--- config.mk ---
export PLATFORM = asap7
export DESIGN_NAME = nec_ir_tx
export DESIGN_NICKNAME = d
export VERILOG_FILES = /design/src/rtl/nec_ir_tx.sv
export SDC_FILE = /design/constraint.sdc
export NUM_CORES = 1
export LEC_CHECK = 0
export ABC_CLOCK_PERIOD_IN_PS = 570
export CAP_MARGIN = 10
export CORE_UTILIZATION = 30
export CORNER = TC
export DETAILED_ROUTE_END_ITERATION = 10
export DONT_BUFFER_PORTS = 1
export GPL_TIMING_DRIVEN = 1
export SLEW_MARGIN = 0
export SYNTH_ARGS = -nofsm -noshare
export SYNTH_HDL_FRONTEND = slang
export SYNTH_SLANG_ARGS = --single-unit
--- constraint.sdc ---
# times in ps, capacitances in fF
create_clock -name clk -period 570 [get_ports clk]
set_clock_uncertainty 15 [all_clocks]
set_input_delay 57 -clock clk [delete_from_list [all_inputs] [get_ports clk]]
set_output_delay 57 -clock clk [all_outputs]
set_load 1 [all_outputs]
--- src/rtl/nec_ir_tx.sv ---
// NEC infrared transmitter on the DW8051 SFR bus: leader, 32 data bits LSB-first
// (addr, ~addr, cmd, ~cmd) or repeat code, with a carrier-modulated LED drive.
module nec_ir_tx #(
  parameter int         UNIT_CYC = 28125,
  parameter int         CAR_HALF = 658,
  parameter logic [7:0] A_ADDR   = 8'hC1,
  parameter logic [7:0] A_CMD    = 8'hC2,
  parameter logic [7:0] A_CTRL   = 8'hC3
) (
  input  logic       clk,
  input  logic       rst_n,
  input  logic [7:0] sfr_addr,
  input  logic [7:0] sfr_wdata,
  input  logic       sfr_wr,
  input  logic       sfr_rd,
  output logic [7:0] sfr_rdata,
  output logic       sfr_hit,
  output logic       ir_tx,
  output logic       ir_env,
  output logic       busy
);

  localparam int UW = $clog2(UNIT_CYC + 1);
  localparam int CW = $clog2(CAR_HALF + 1);

  typedef enum logic [2:0] {
    IDLE, LEAD_MARK, LEAD_SPACE, BIT_MARK, BIT_SPACE, STOP_MARK
  } state_t;

  state_t        state;
  logic [7:0]    addr_r, cmd_r;
  logic          done, rpt;
  logic [31:0]   shreg;
  logic [4:0]    bit_idx, units, state_len;
  logic [UW-1:0] unit_cnt;
  logic [CW-1:0] car_cnt;
  logic          unit_end, ctrl_wr, unused_rd;

  assign unused_rd = sfr_rd;
  assign ctrl_wr   = sfr_wr && (sfr_addr == A_CTRL);
  assign unit_end  = (unit_cnt == UW'(UNIT_CYC - 1));

  always_comb begin
    state_len = 5'd1;
    case (state)
      LEAD_MARK:  state_len = 5'd16;
      LEAD_SPACE: state_len = rpt ? 5'd4 : 5'd8;
      BIT_SPACE:  state_len = shreg[0] ? 5'd3 : 5'd1;
      default:    state_len = 5'd1;
    endcase
  end

  always_ff @(posedge clk) begin
    if (!rst_n) begin
      state    <= IDLE;
      addr_r   <= '0;
      cmd_r    <= '0;
      done     <= 1'b0;
      rpt      <= 1'b0;
      shreg    <= '0;
      bit_idx  <= '0;
      units    <= '0;
      unit_cnt <= '0;
      car_cnt  <= '0;
      busy     <= 1'b0;
      ir_env   <= 1'b0;
      ir_tx    <= 1'b0;
    end else begin
      if (sfr_wr && sfr_addr == A_ADDR) addr_r <= sfr_wdata;
      if (sfr_wr && sfr_addr == A_CMD)  cmd_r  <= sfr_wdata;

      if (state == IDLE) begin
        if (ctrl_wr && (sfr_wdata[0] || sfr_wdata[1])) begin
          state    <= LEAD_MARK;
          rpt      <= ~sfr_wdata[0];
          shreg    <= {~cmd_r, cmd_r, ~addr_r, addr_r};
          bit_idx  <= '0;
          units    <= '0;
          unit_cnt <= '0;
          car_cnt  <= '0;
          busy     <= 1'b1;
          ir_env   <= 1'b1;
          ir_tx    <= 1'b1;
        end
      end else begin
        if (ir_env) begin
          if (car_cnt == CW'(CAR_HALF - 1)) begin
            car_cnt <= '0;
            ir_tx   <= ~ir_tx;
          end else begin
            car_cnt <= car_cnt + CW'(1);
          end
        end

        if (!unit_end) begin
          unit_cnt <= unit_cnt + UW'(1);
        end else begin
          unit_cnt <= '0;
          units    <= units + 5'd1;
          if (units == state_len - 5'd1) begin
            // Transition assignments below override the carrier update above.
            units <= '0;
            case (state)
              LEAD_MARK: begin
                state  <= LEAD_SPACE;
                ir_env <= 1'b0;
                ir_tx  <= 1'b0;
              end
              LEAD_SPACE: begin
                state   <= rpt ? STOP_MARK : BIT_MARK;
                ir_env  <= 1'b1;
                ir_tx   <= 1'b1;
                car_cnt <= '0;
              end
              BIT_MARK: begin
                state  <= BIT_SPACE;
                ir_env <= 1'b0;
                ir_tx  <= 1'b0;
              end
              BIT_SPACE: begin
                shreg   <= shreg >> 1;
                state   <= (bit_idx == 5'd31) ? STOP_MARK : BIT_MARK;
                bit_idx <= bit_idx + 5'd1;
                ir_env  <= 1'b1;
                ir_tx   <= 1'b1;
                car_cnt <= '0;
              end
              default: begin
                state   <= IDLE;
                busy    <= 1'b0;
                ir_env  <= 1'b0;
                ir_tx   <= 1'b0;
                car_cnt <= '0;
                done    <= 1'b1;
              end
            endcase
          end
        end
      end

      if (ctrl_wr) done <= 1'b0;
    end
  end

  always_comb begin
    sfr_rdata = '0;
    sfr_hit   = 1'b0;
    if (sfr_addr == A_ADDR) begin
      sfr_rdata = addr_r;
      sfr_hit   = 1'b1;
    end else if (sfr_addr == A_CMD) begin
      sfr_rdata = cmd_r;
      sfr_hit   = 1'b1;
    end else if (sfr_addr == A_CTRL) begin
      sfr_rdata = {busy, done, 6'b0};
      sfr_hit   = 1'b1;
    end
  end

endmodule

Word-level counts from Yosys, hierarchy flattened
Index checks and enable logic that the tools add are counted.
{"block": "classes", "n_addsub": 5, "eq_ne": 13, "mux": 53, "bitwise_logic": 7, "reduce_logical": 19}
{"cell": "two-way mux 32 bit", "n": 5}
{"cell": "two-way mux 10 bit", "n": 7}
{"cell": "two-way mux 15 bit", "n": 3}
{"cell": "two-way mux 5 bit", "n": 8}
{"cell": "equality test 8 bit, second input constant", "n": 3}
{"cell": "two-way mux 8 bit", "n": 3}
{"cell": "two-way mux 3 bit", "n": 6}
{"cell": "two-way mux 1 bit", "n": 17}
{"cell": "inverter 8 bit", "n": 2}
{"cell": "adder 15 x 1 -> 15 bit, second input constant", "n": 1}
{"cell": "equality test 15 bit, second input constant", "n": 1}
{"cell": "case mux 5 bit (3 select lines)", "n": 1}
{"cell": "case mux 3 bit (4 select lines)", "n": 1}
{"cell": "AND reduction 4 bit", "n": 3}
{"cell": "adder 10 x 1 -> 10 bit, second input constant", "n": 1}
{"cell": "adder 5 x 1 -> 5 bit, second input constant", "n": 2}
{"cell": "equality test 10 bit, second input constant", "n": 1}
{"cell": "equality test 3 x 2 -> 1 bit, second input constant", "n": 2}
{"cell": "nonzero test 2 bit", "n": 3}
{"cell": "OR reduction 2 bit", "n": 3}
{"cell": "equality test 5 bit", "n": 1}
{"cell": "equality test 5 bit, second input constant", "n": 1}
{"cell": "inverter 1 bit", "n": 5}
{"cell": "subtractor 5 x 1 -> 5 bit, second input constant", "n": 1}
{"cell": "11 further kinds", "n": 16}
{"block": "word_totals", "reg_bits": 91, "out_inout_bits": 12}

Depth between registers and ports, before layout
Gate-level depths: netlist (run 1).
{"block": "depth", "ltp_word": 7, "depth_mapped": 11}

Least setup slack after synthesis (run 1)
No wires, ideal clock.
{"block": "synth_timing", "path_kind": "flip-flop to flip-flop", "startpoint": "register, netlist name ir_env", "endpoint": "register bit_idx[3]", "setup_time_ps": 20.7, "t_arrival_ps": 323.3, "required_time_ps": 534.3, "setup_slack_ps": 210.9, "path_stages_with_launch": 11, "n_path_buf": 3, "synth_period_minus_slack_ps": 359.1, "path_cell_list": "DFFHQNx1 -> BUFx6f -> AND2x4 -> NAND2x1 -> OA31x2 -> BUFx3 -> NOR2x1 -> BUFx2 -> AO21x1 -> OA211x2 -> NOR2x1"}
{"item": "to (signal assigned)", "line": "123", "source": "bit_idx <= bit_idx + 5'd1;"}
{"item": "to (decl)", "line": "34", "source": "logic [4:0] bit_idx, units, state_len;"}

==> impl_metrics.ini, run 1 <==
[synthesis]
synth_top_area_share_pct = 35.1
synthArstFlopShare_pct = 0
synthTopCellsByArea = DFFHQNx1, OA211x2, NAND2x1
syn_area_sq_um = 74.7
synth_top_flop_cell = DFFHQNx1
avgSynthCellArea_sq_um = 0.122
synth-seq-cells = 90
syn_inst = 611
synthesis.nets = 631
synth_cell_types = 39
yosys_warnings = 1
synth_top_cell_by_area = DFFHQNx1
seq_area_frac_synth_pct = 35.1

[worst_setup_path]
worstReg2RegStart = ir_env
required_ps = 620
worstSetupPathType = register to register
cp-start-kind = register
reg2regPathDepth = 8
crit_end = shreg[25]
crit_fanout = 33
critPathArrivalTime_ps = 535
reg2reg_to = shreg[25]
end_kind = register
r2r_slack_ps = 85
critPathLaunch = ir_env

[hold_path]
worstHoldPathType = input port to register

[global_routing]
grt_pass1_vias = 4832
grt_max_degree = 60
grt_pass1_wl_mm = 2.29
overflow = 0
groute.usage.overall_pct = 5.41

[floorplan]
rows = 58
pin_count = 32
initial_core_util_pct = 30.4
die_h_um = 17.8
dieArea_sq_um = 316
die_x_um = 17.8
fp.coreArea_sq_um = 246

[clock_tree]
cts_resized = 0
h-tree-depth = 3
cts_setup_buffers = 0
clk_pin_slew_ps = 32
numCtsBuffers = 9
root_buffer = BUFx4
cts_buffer_depth = 2
cts-hold-fix-buffers = 22
cts_tree = built
clock-sinks = 90
clkLatencyLatePin_ps = 68

[power]
power.density_mw_per_mm2 = 10300
ir_drop_uv = 2770
leakagePower_uw = 0.0723

[route]
vias = 5227
wl_per_cell_um = 1.93
ant_nets = 0
routed_wl_mm = 1.40
detail_route.vias_per_cell = 7.19
post-route-drc-count = 0
drt_iter0_markers = 134
drt-pass1-iter-count = 3

[sta]
period_needed_ps = 485
finalHoldViolations = 0
slew_violations = 0
slew_headroom_pct = 52.5
worst-slew-pin-transition_ps = 152
grt_setup_unrepaired = no
setup_viol = 0
layout_setup_ws_ps = 85.1
finalCritPeriodShare_pct = 85.1
fmax_mhz = 2060
tns_ps = 0

[placed_design]
port_buffers = 0
dpl_worst_slack_ps = 91.2
dpl_cell_area_sq_um = 74.5
hpwl_um = 867
place_inst = 687
routabilityCongestion = 0.520

[cells_and_area]
n_fill_cell = 1166
num_antenna_cells = 0
stdcell_area_sq_um = 79.1
instances_no_fill = 727
layout.nets = 626
area_delta_synth_final_pct = 5.81
drive_gt1_share_pct = 37.3

[flow_run]
maxCapViolCount = 0

[outcome]
status = completed
synthesized netlist by cell type (all sizes together) (3+ instances only):
master	instances
XNOR2	5
AO21	44
OAI22	6
OR5	4
OAI21	12
INV	75
AND5	4
DFFHQN	90
AND4	11
OR2	19
BUF	47
AND3	24
OR3	31
NOR2	17
AOI21	3
AND2	22
OR4	13
OA211	88
OA21	33
NAND2	50
layer usage:
metal  track usage, %  share of wire [%]  wire length, um  vias to the layer above
M7                  0                  0                0                        -
M6                  0                  0                0                        0
M5               1.47                1.7               24                        0
M4               1.63                6.6               93                       23
M3               10.1                 47              656                      184
M2               13.3                 45              629                     2886
M1                  -                  -                -                     2134
how the worst min path moves through the flow:
| stage | from | to | depth (start not counted) |
|---|---|---|---|
| 6_report | sfr_addr[1] | done | 2 |
| 5_1_grt | sfr_addr[1] | done | 2 |
| 4_1_cts | sfr_wdata[7] | addr_r[7] | 2 |
| 3_5_place_dp | done | done | 1 |
| 3_3_place_gp | done | done | 1 |
| 2_1_floorplan | done | done | 1 |
area by class of cell:
| cell class | instances | area, sq um | area share, % |
|---|---|---|---|
| Clock buffer | 10 | 1.36 | 1.71 |
| Clock inverter | 6 | 1.52 | 1.92 |
| Inverter | 75 | 3.37 | 4.26 |
| Multi-Input combinational cell | 399 | 40.9 | 51.7 |
| Sequential cell | 90 | 26.2 | 33.2 |
| Tap cell | 116 | 3.38 | 4.28 |
| Timing Repair Buffer | 31 | 2.36 | 2.99 |
per-stage QoR:
stage               total power [uW]  hold WS [ps]  utilization [%]
floorplan                        698          43.3                -
global placement                 685          46.3             30.3
detailed placement               687          45.8             30.3
CTS                              817         0.162             32.1
global route                     847         0.487             32.1
finish                           814          2.71             32.1
report_power, final:
part	internal [uW]	total [uW]	switching, uW	leakage, uW
clock network	54.3	133	78.7	0.00273
logic	173	418	244	0.0498
registers	241	263	21.7	0.0198
placed cells by master, fill, tap and decap left out, types with 9 or more instances in the layout:
master / n
OAI21x1: 12
AO21x1: 44
OR2x2: 19
AND3x1: 23
NAND2x1: 49
BUFx4: 9
INVx1: 70
OA211x2: 88
OR4x1: 11
DFFHQNx1: 90
OA21x2: 33
AND2x2: 21
OR3x1: 31
NOR2x1: 17
BUFx2: 24
worst max-delay path, cell delays in order, from the launching register on:
cell      delay (ps)
DFFHQNx1          93
BUFx3             40
AND3x1            62
OA21x2            67
OR3x1             31
BUFx3             44
NOR2x1            24
BUFx3             47
OA211x2           46
sequential cells by signal (all words and copies together) (netlist names), 2 cells and up:
register  cells
addr_r        8
bit_idx       5
car_cnt      10
cmd_r         8
shreg        32
state         2
unit_cnt     15
units         5
kinds of logic (layout without fill, tap and decap cells):
family                 after synthesis  after routing  synth area share (%)
AND/OR/NAND/NOR                    197            197                  24.3
AO/OA/AOI/OAI                      195            195                  28.8
buffers and inverters              122            122                  10.2
flip-flops                          90             90                  35.1
XOR/XNOR                             7              7                  1.52
(Power assumes the default switching activity.)
==> inputs of run 2 (changes only) <==
--- a/config.mk
+++ b/config.mk
@@ -6,5 +6,5 @@
 export NUM_CORES = 1
 export LEC_CHECK = 0
-export ABC_CLOCK_PERIOD_IN_PS = 570
+export ABC_CLOCK_PERIOD_IN_PS = 460
 export CAP_MARGIN = 10
 export CORE_UTILIZATION = 30
==> constraint.sdc (replaced) <==
# times in ps, capacitances in fF
create_clock -name clk -period 460 [get_ports clk]
set_clock_uncertainty 15 [all_clocks]
set_input_delay 138 -clock clk [delete_from_list [all_inputs] [get_ports clk]]
set_output_delay 138 -clock clk [all_outputs]
set_load 1 [all_outputs]
==> run 2 against run 1 <==
  * Count of clock-buffer cells in the layout up 3
  * Non-clock buffer count down 20
  * Combinational power up 29%
  * Hold slack better by 42 ps
  * Design area down 2.4%
  * Critical endpoint is now shreg[29]
  * Largest cell class unchanged
  * Largest power group unchanged
==> impl_metrics.ini, run 2 (synthesized netlist as in run 1, its figures left out) <==
[route]
post-route-drc-count = 0
vias = 5163
wl_per_cell_um = 1.93
routed_wl_mm = 1.37
drt_iter0_markers = 214
detail_route.vias_per_cell = 7.30
drt-pass1-iter-count = 4
ant_nets = 0

[clock_tree]
numCtsBuffers = 9
clkLatencyLatePin_ps = 67
cts_setup_buffers = 0
cts_buffer_depth = 2
clk_pin_slew_ps = 29
cts-hold-fix-buffers = 0
clock-sinks = 90
h-tree-depth = 3
root_buffer = BUFx4
cts_resized = 0
cts_tree = built

[cells_and_area]
reg_top3 = shreg: 32 flops, unit_cnt: 15 flops, car_cnt: 10 flops
largest_reg_flops = 32
seqCellArea_sq_um = 26.2
num_antenna_cells = 0
area_delta_synth_final_pct = 3.30
n_fill_cell = 1119
stdcell_area_sq_um = 77.2
multi_input_area_sq_um = 40.9
drive_gt1_share_pct = 35.2
layout.nets = 606
top_register = shreg
final_common_cell = DFFHQNx1
final_cell_mix = DFFHQNx1, OA211x2, INVx1

[worst_setup_path]
slowest_stage = DFFHQNx1
end_kind = register
crit_chain = BUFx3 -> NAND2x2 -> OR4x1 -> AND3x1 -> AO221x1 -> OA21x2 -> NOR2x1 -> BUFx3 -> OA211x2
cp-start-kind = register
slowest_delay_ps = 92
worstSetupPathType = register to register
critPathArrivalTime_ps = 462
critPathMostFrequentCell = BUFx3
crit_fanout = 31
required_ps = 499

[placed_design]
dpl_cell_area_sq_um = 75.1
hpwl_um = 883
port_buffers = 0
routabilityCongestion = 0.511

[sta]
setup_viol = 0
hold_slack_ps = 44.7
slew_violations = 0
finalCritPeriodShare_pct = 92.1
grt_setup_unrepaired = no
finalHoldViolations = 0
worst-slew-pin-transition_ps = 138
slew_headroom_pct = 56.9
fmax_mhz = 2360
period_needed_ps = 424
tns_ps = 0

[floorplan]
die_h_um = 17.8
rows = 58
initial_core_util_pct = 30.4
pin_count = 32
dieArea_sq_um = 316
die_x_um = 17.8
fp.coreArea_sq_um = 246

[power]
leakagePower_uw = 0.0715
total_power_uw = 1030
ir_drop_uv = 4690
power.density_mw_per_mm2 = 13300

[flow_run]
maxCapViolCount = 0

[global_routing]
grt_max_degree = 109
grt_pass1_wl_mm = 2.23
overflow = 0
grt_pass1_vias = 4726
groute.usage.overall_pct = 5.27

[outcome]
status = completed

[hold_path]
worstHoldPathType = register to register
## run 2: worst paths after layout
kind	from	endpoint	slack (ps)	cells after the start
setup / recovery	ir_env	shreg[29]	36	9
hold / removal	done	done	45	1
hold reg to reg	done	done	45	1
setup reg to reg	ir_env	shreg[29]	36	9
## run 2: metal layers
metal | wire length [um] | up-vias | global-route usage (%)
M7 | 0 | - | 0
M6 | 0 | 0 | 0
M5 | 22 | 0 | 1.33
M4 | 98 | 20 | 1.82
M3 | 619 | 195 | 9.46
M2 | 627 | 2854 | 13.3
M1 | - | 2094 | -
## run 2: final cells by class
class                           count  share of cell area (%)
Multi-Input combinational cell    399                    52.9
Sequential cell                    90                    34.0
Tap cell                          116                    4.38
Inverter                           75                    4.36
Clock buffer                       13                    2.32
Timing Repair Buffer               11                    1.62
Clock inverter                      3                   0.397
## run 2: critical path: cells and delay by family (launching register included)
family	cells	cell delay (ps)
buffers and inverters	2	86
AOI/OAI and AO/OA	3	120
DFF	1	92
and+or+nand+nor	4	85
## run 2: report_power, final
group | switching (uW) | internal [uW]
registers | 25.4 | 299
clock network | 84.1 | 78.0
logic | 307 | 232
## run 2: metrics by stage
step | worst slack, ps | instances | utilization, %
after detailed placement | 32.1 | 691 | 30.5
after floorplan | 40.6 | 611 | -
after CTS | 41.2 | 707 | 31.4
after global placement | 33.6 | 691 | 30.5
final | 36.3 | 707 | 31.4
after global routing | 24.2 | 707 | 31.4
==> inputs of run 3 (changes only) <==
CORE_ASPECT_RATIO = 0.75   (was not set)
HOLD_SLACK_MARGIN = 6.0   (was not set)
REMOVE_ABC_BUFFERS = 1   (was not set)
==> run 3 against run 2 <==
  * Global-route usage is 0.40 points higher
  * Wire length is 7.7% higher
  * Sequential share of layout area is 0.084 points higher
  * Fmax is 1.0% higher
  * Flip-flop and latch count stayed put
  * First-iteration DRC count is 21% lower
  * Via count is 0.72% higher
  * Non-clock buffer count is 1 higher
  * Clock power is 11% lower
  * Count of clock-buffer cells in the layout is 2 lower
  * Register-to-register slack better by 16 ps
  * Critical path type is now input port to output pin
  * Critical endpoint is now sfr_hit
==> impl_metrics.ini, run 3 (synthesized netlist as in run 1, its figures left out) <==
[route]
dr_wl_m3_um = 627
routed_wl_mm = 1.47
wl_per_cell_um = 2.13
vias = 5200
wl_m2_um = 707
drt-pass1-iter-count = 4
drt_iter0_markers = 169
ant_nets = 0
route.m4.wl_um = 101
post-route-drc-count = 0
detail_route.vias_per_cell = 7.51

[worst_setup_path]
worstSetupPathType = input port to output pin
crit_chain = NAND2x1 -> OR3x1 -> NOR3x1 -> OA21x2
required_ps = 307
cp-start-kind = input port
critPathArrivalTime_ps = 266
crit_fanout = 10
slowest_stage = NOR3x1
cp_top_family = simple AND/OR/NAND/NOR gates
critPathLaunch = sfr_addr[6]
end_kind = output pin
slowest_delay_ps = 46
worstReg2RegStart = ir_env
cp_num_buf_inv = 0

[clock_tree]
h-tree-depth = 3
numCtsBuffers = 9
cts-hold-fix-buffers = 0
clk_pin_slew_ps = 28
cts_resized = 0
cts_setup_buffers = 0
clkLatencyLatePin_ps = 67
cts_tree = built
clock-sinks = 90
cts_buffer_depth = 2
root_buffer = BUFx4

[outcome]
status = completed

[cells_and_area]
drive_gt1_share_pct = 35.3
instances_no_fill = 692
reg_top3 = shreg: 32 flops, unit_cnt: 15 flops, car_cnt: 10 flops
top_register = shreg
final_common_cell = DFFHQNx1
largest_reg_flops = 32
final_cell_mix = DFFHQNx1, OA211x2, INVx1
layout.nets = 607
area_delta_synth_final_pct = 3.04
num_antenna_cells = 0

[placed_design]
place_inst = 676
routabilityCongestion = 0.540
hpwl_um = 961
port_buffers = 0

[sta]
finalCritPeriodShare_pct = 91.2
tns_ps = 0
fmax_mhz = 2380
period_needed_ps = 419
grt_setup_unrepaired = no
worst-slew-pin-transition_ps = 167
slew_violations = 0
slew_headroom_pct = 47.7
setup_viol = 0
finalHoldViolations = 0

[global_routing]
overflow = 0
groute.usage.overall_pct = 5.67
grt_max_degree = 109
grt_pass1_vias = 4611
grt_pass1_wl_mm = 2.32

[floorplan]
pin_count = 32
dieArea_sq_um = 317
rows = 50
die_h_um = 15.7
fp.coreArea_sq_um = 246
initial_core_util_pct = 30.4
die_x_um = 20.2

[flow_run]
maxCapViolCount = 0

[power]
power.density_mw_per_mm2 = 13100
ir_drop_uv = 5800
leakagePower_uw = 0.0716

[hold_path]
holdCritStartpoint = done
worstHoldPathType = register to register
[run 3: cell types whose count changed in the layout (fill, tap and decap cells not counted)]
| cell | change |
|---|---|
| BUFx4f | -1 |
| INVx3 | +1 |
| INVx5 | -2 |
| BUFx10 | -1 |
| BUFx6f | +4 |
| INVx6 | +1 |
| BUFx24 | -1 |
| BUFx3 | -2 |
| CKINVDCx5p33 | +2 |
[run 3: path summary, 6_finish.rpt]
| kind | end | cells after the start | slack, ps |
|---|---|---|---|
| setup / recovery | sfr_hit | 4 | 41 |
| hold / removal | done | 1 | 45 |
| setup reg to reg | shreg[26] | 8 | 52 |
| hold reg to reg | done | 1 | 45 |
[run 3: power by group]
group	internal, uW	total (uW)	switching [uW]
Combinational	225	536	311
Clock	55.5	144	88.7
Sequential	299	325	26.3
Total	580	1010	426
[run 3: stage by stage]
step	power (uW)	util (%)	setup slack (ps)	area (sq um)	hold WS (ps)
floorplan	781	-	-227	70.5	43.2
global placement	873	30.5	23.0	74.8	46.0
detailed placement	872	30.5	22.8	74.8	46.3
CTS	1010	31.3	37.4	77.0	45.8
global route	1050	31.3	31.9	77.0	49.3
finish	1010	31.3	40.7	77.0	45.0
[run 3: layout make-up]
cell class,count,area [sq um]
fillers,1134,169
inverters,75,3.37
multi-input cells,399,40.9
well taps,100,2.92
clock buffers,11,1.24
repair buffers,12,1.46
clock inverters,5,0.933
flip-flops and latches,90,26.2
[run 3: per-layer routing]
layer,vias to the layer above,global-route usage (%),part of all wire [%]
M1,2097,-,-
M2,2850,14.8,48
M3,220,9.71,43
M4,33,1.69,6.9
M5,0,1.50,2.4
M6,0,0,0
M7,-,0,0
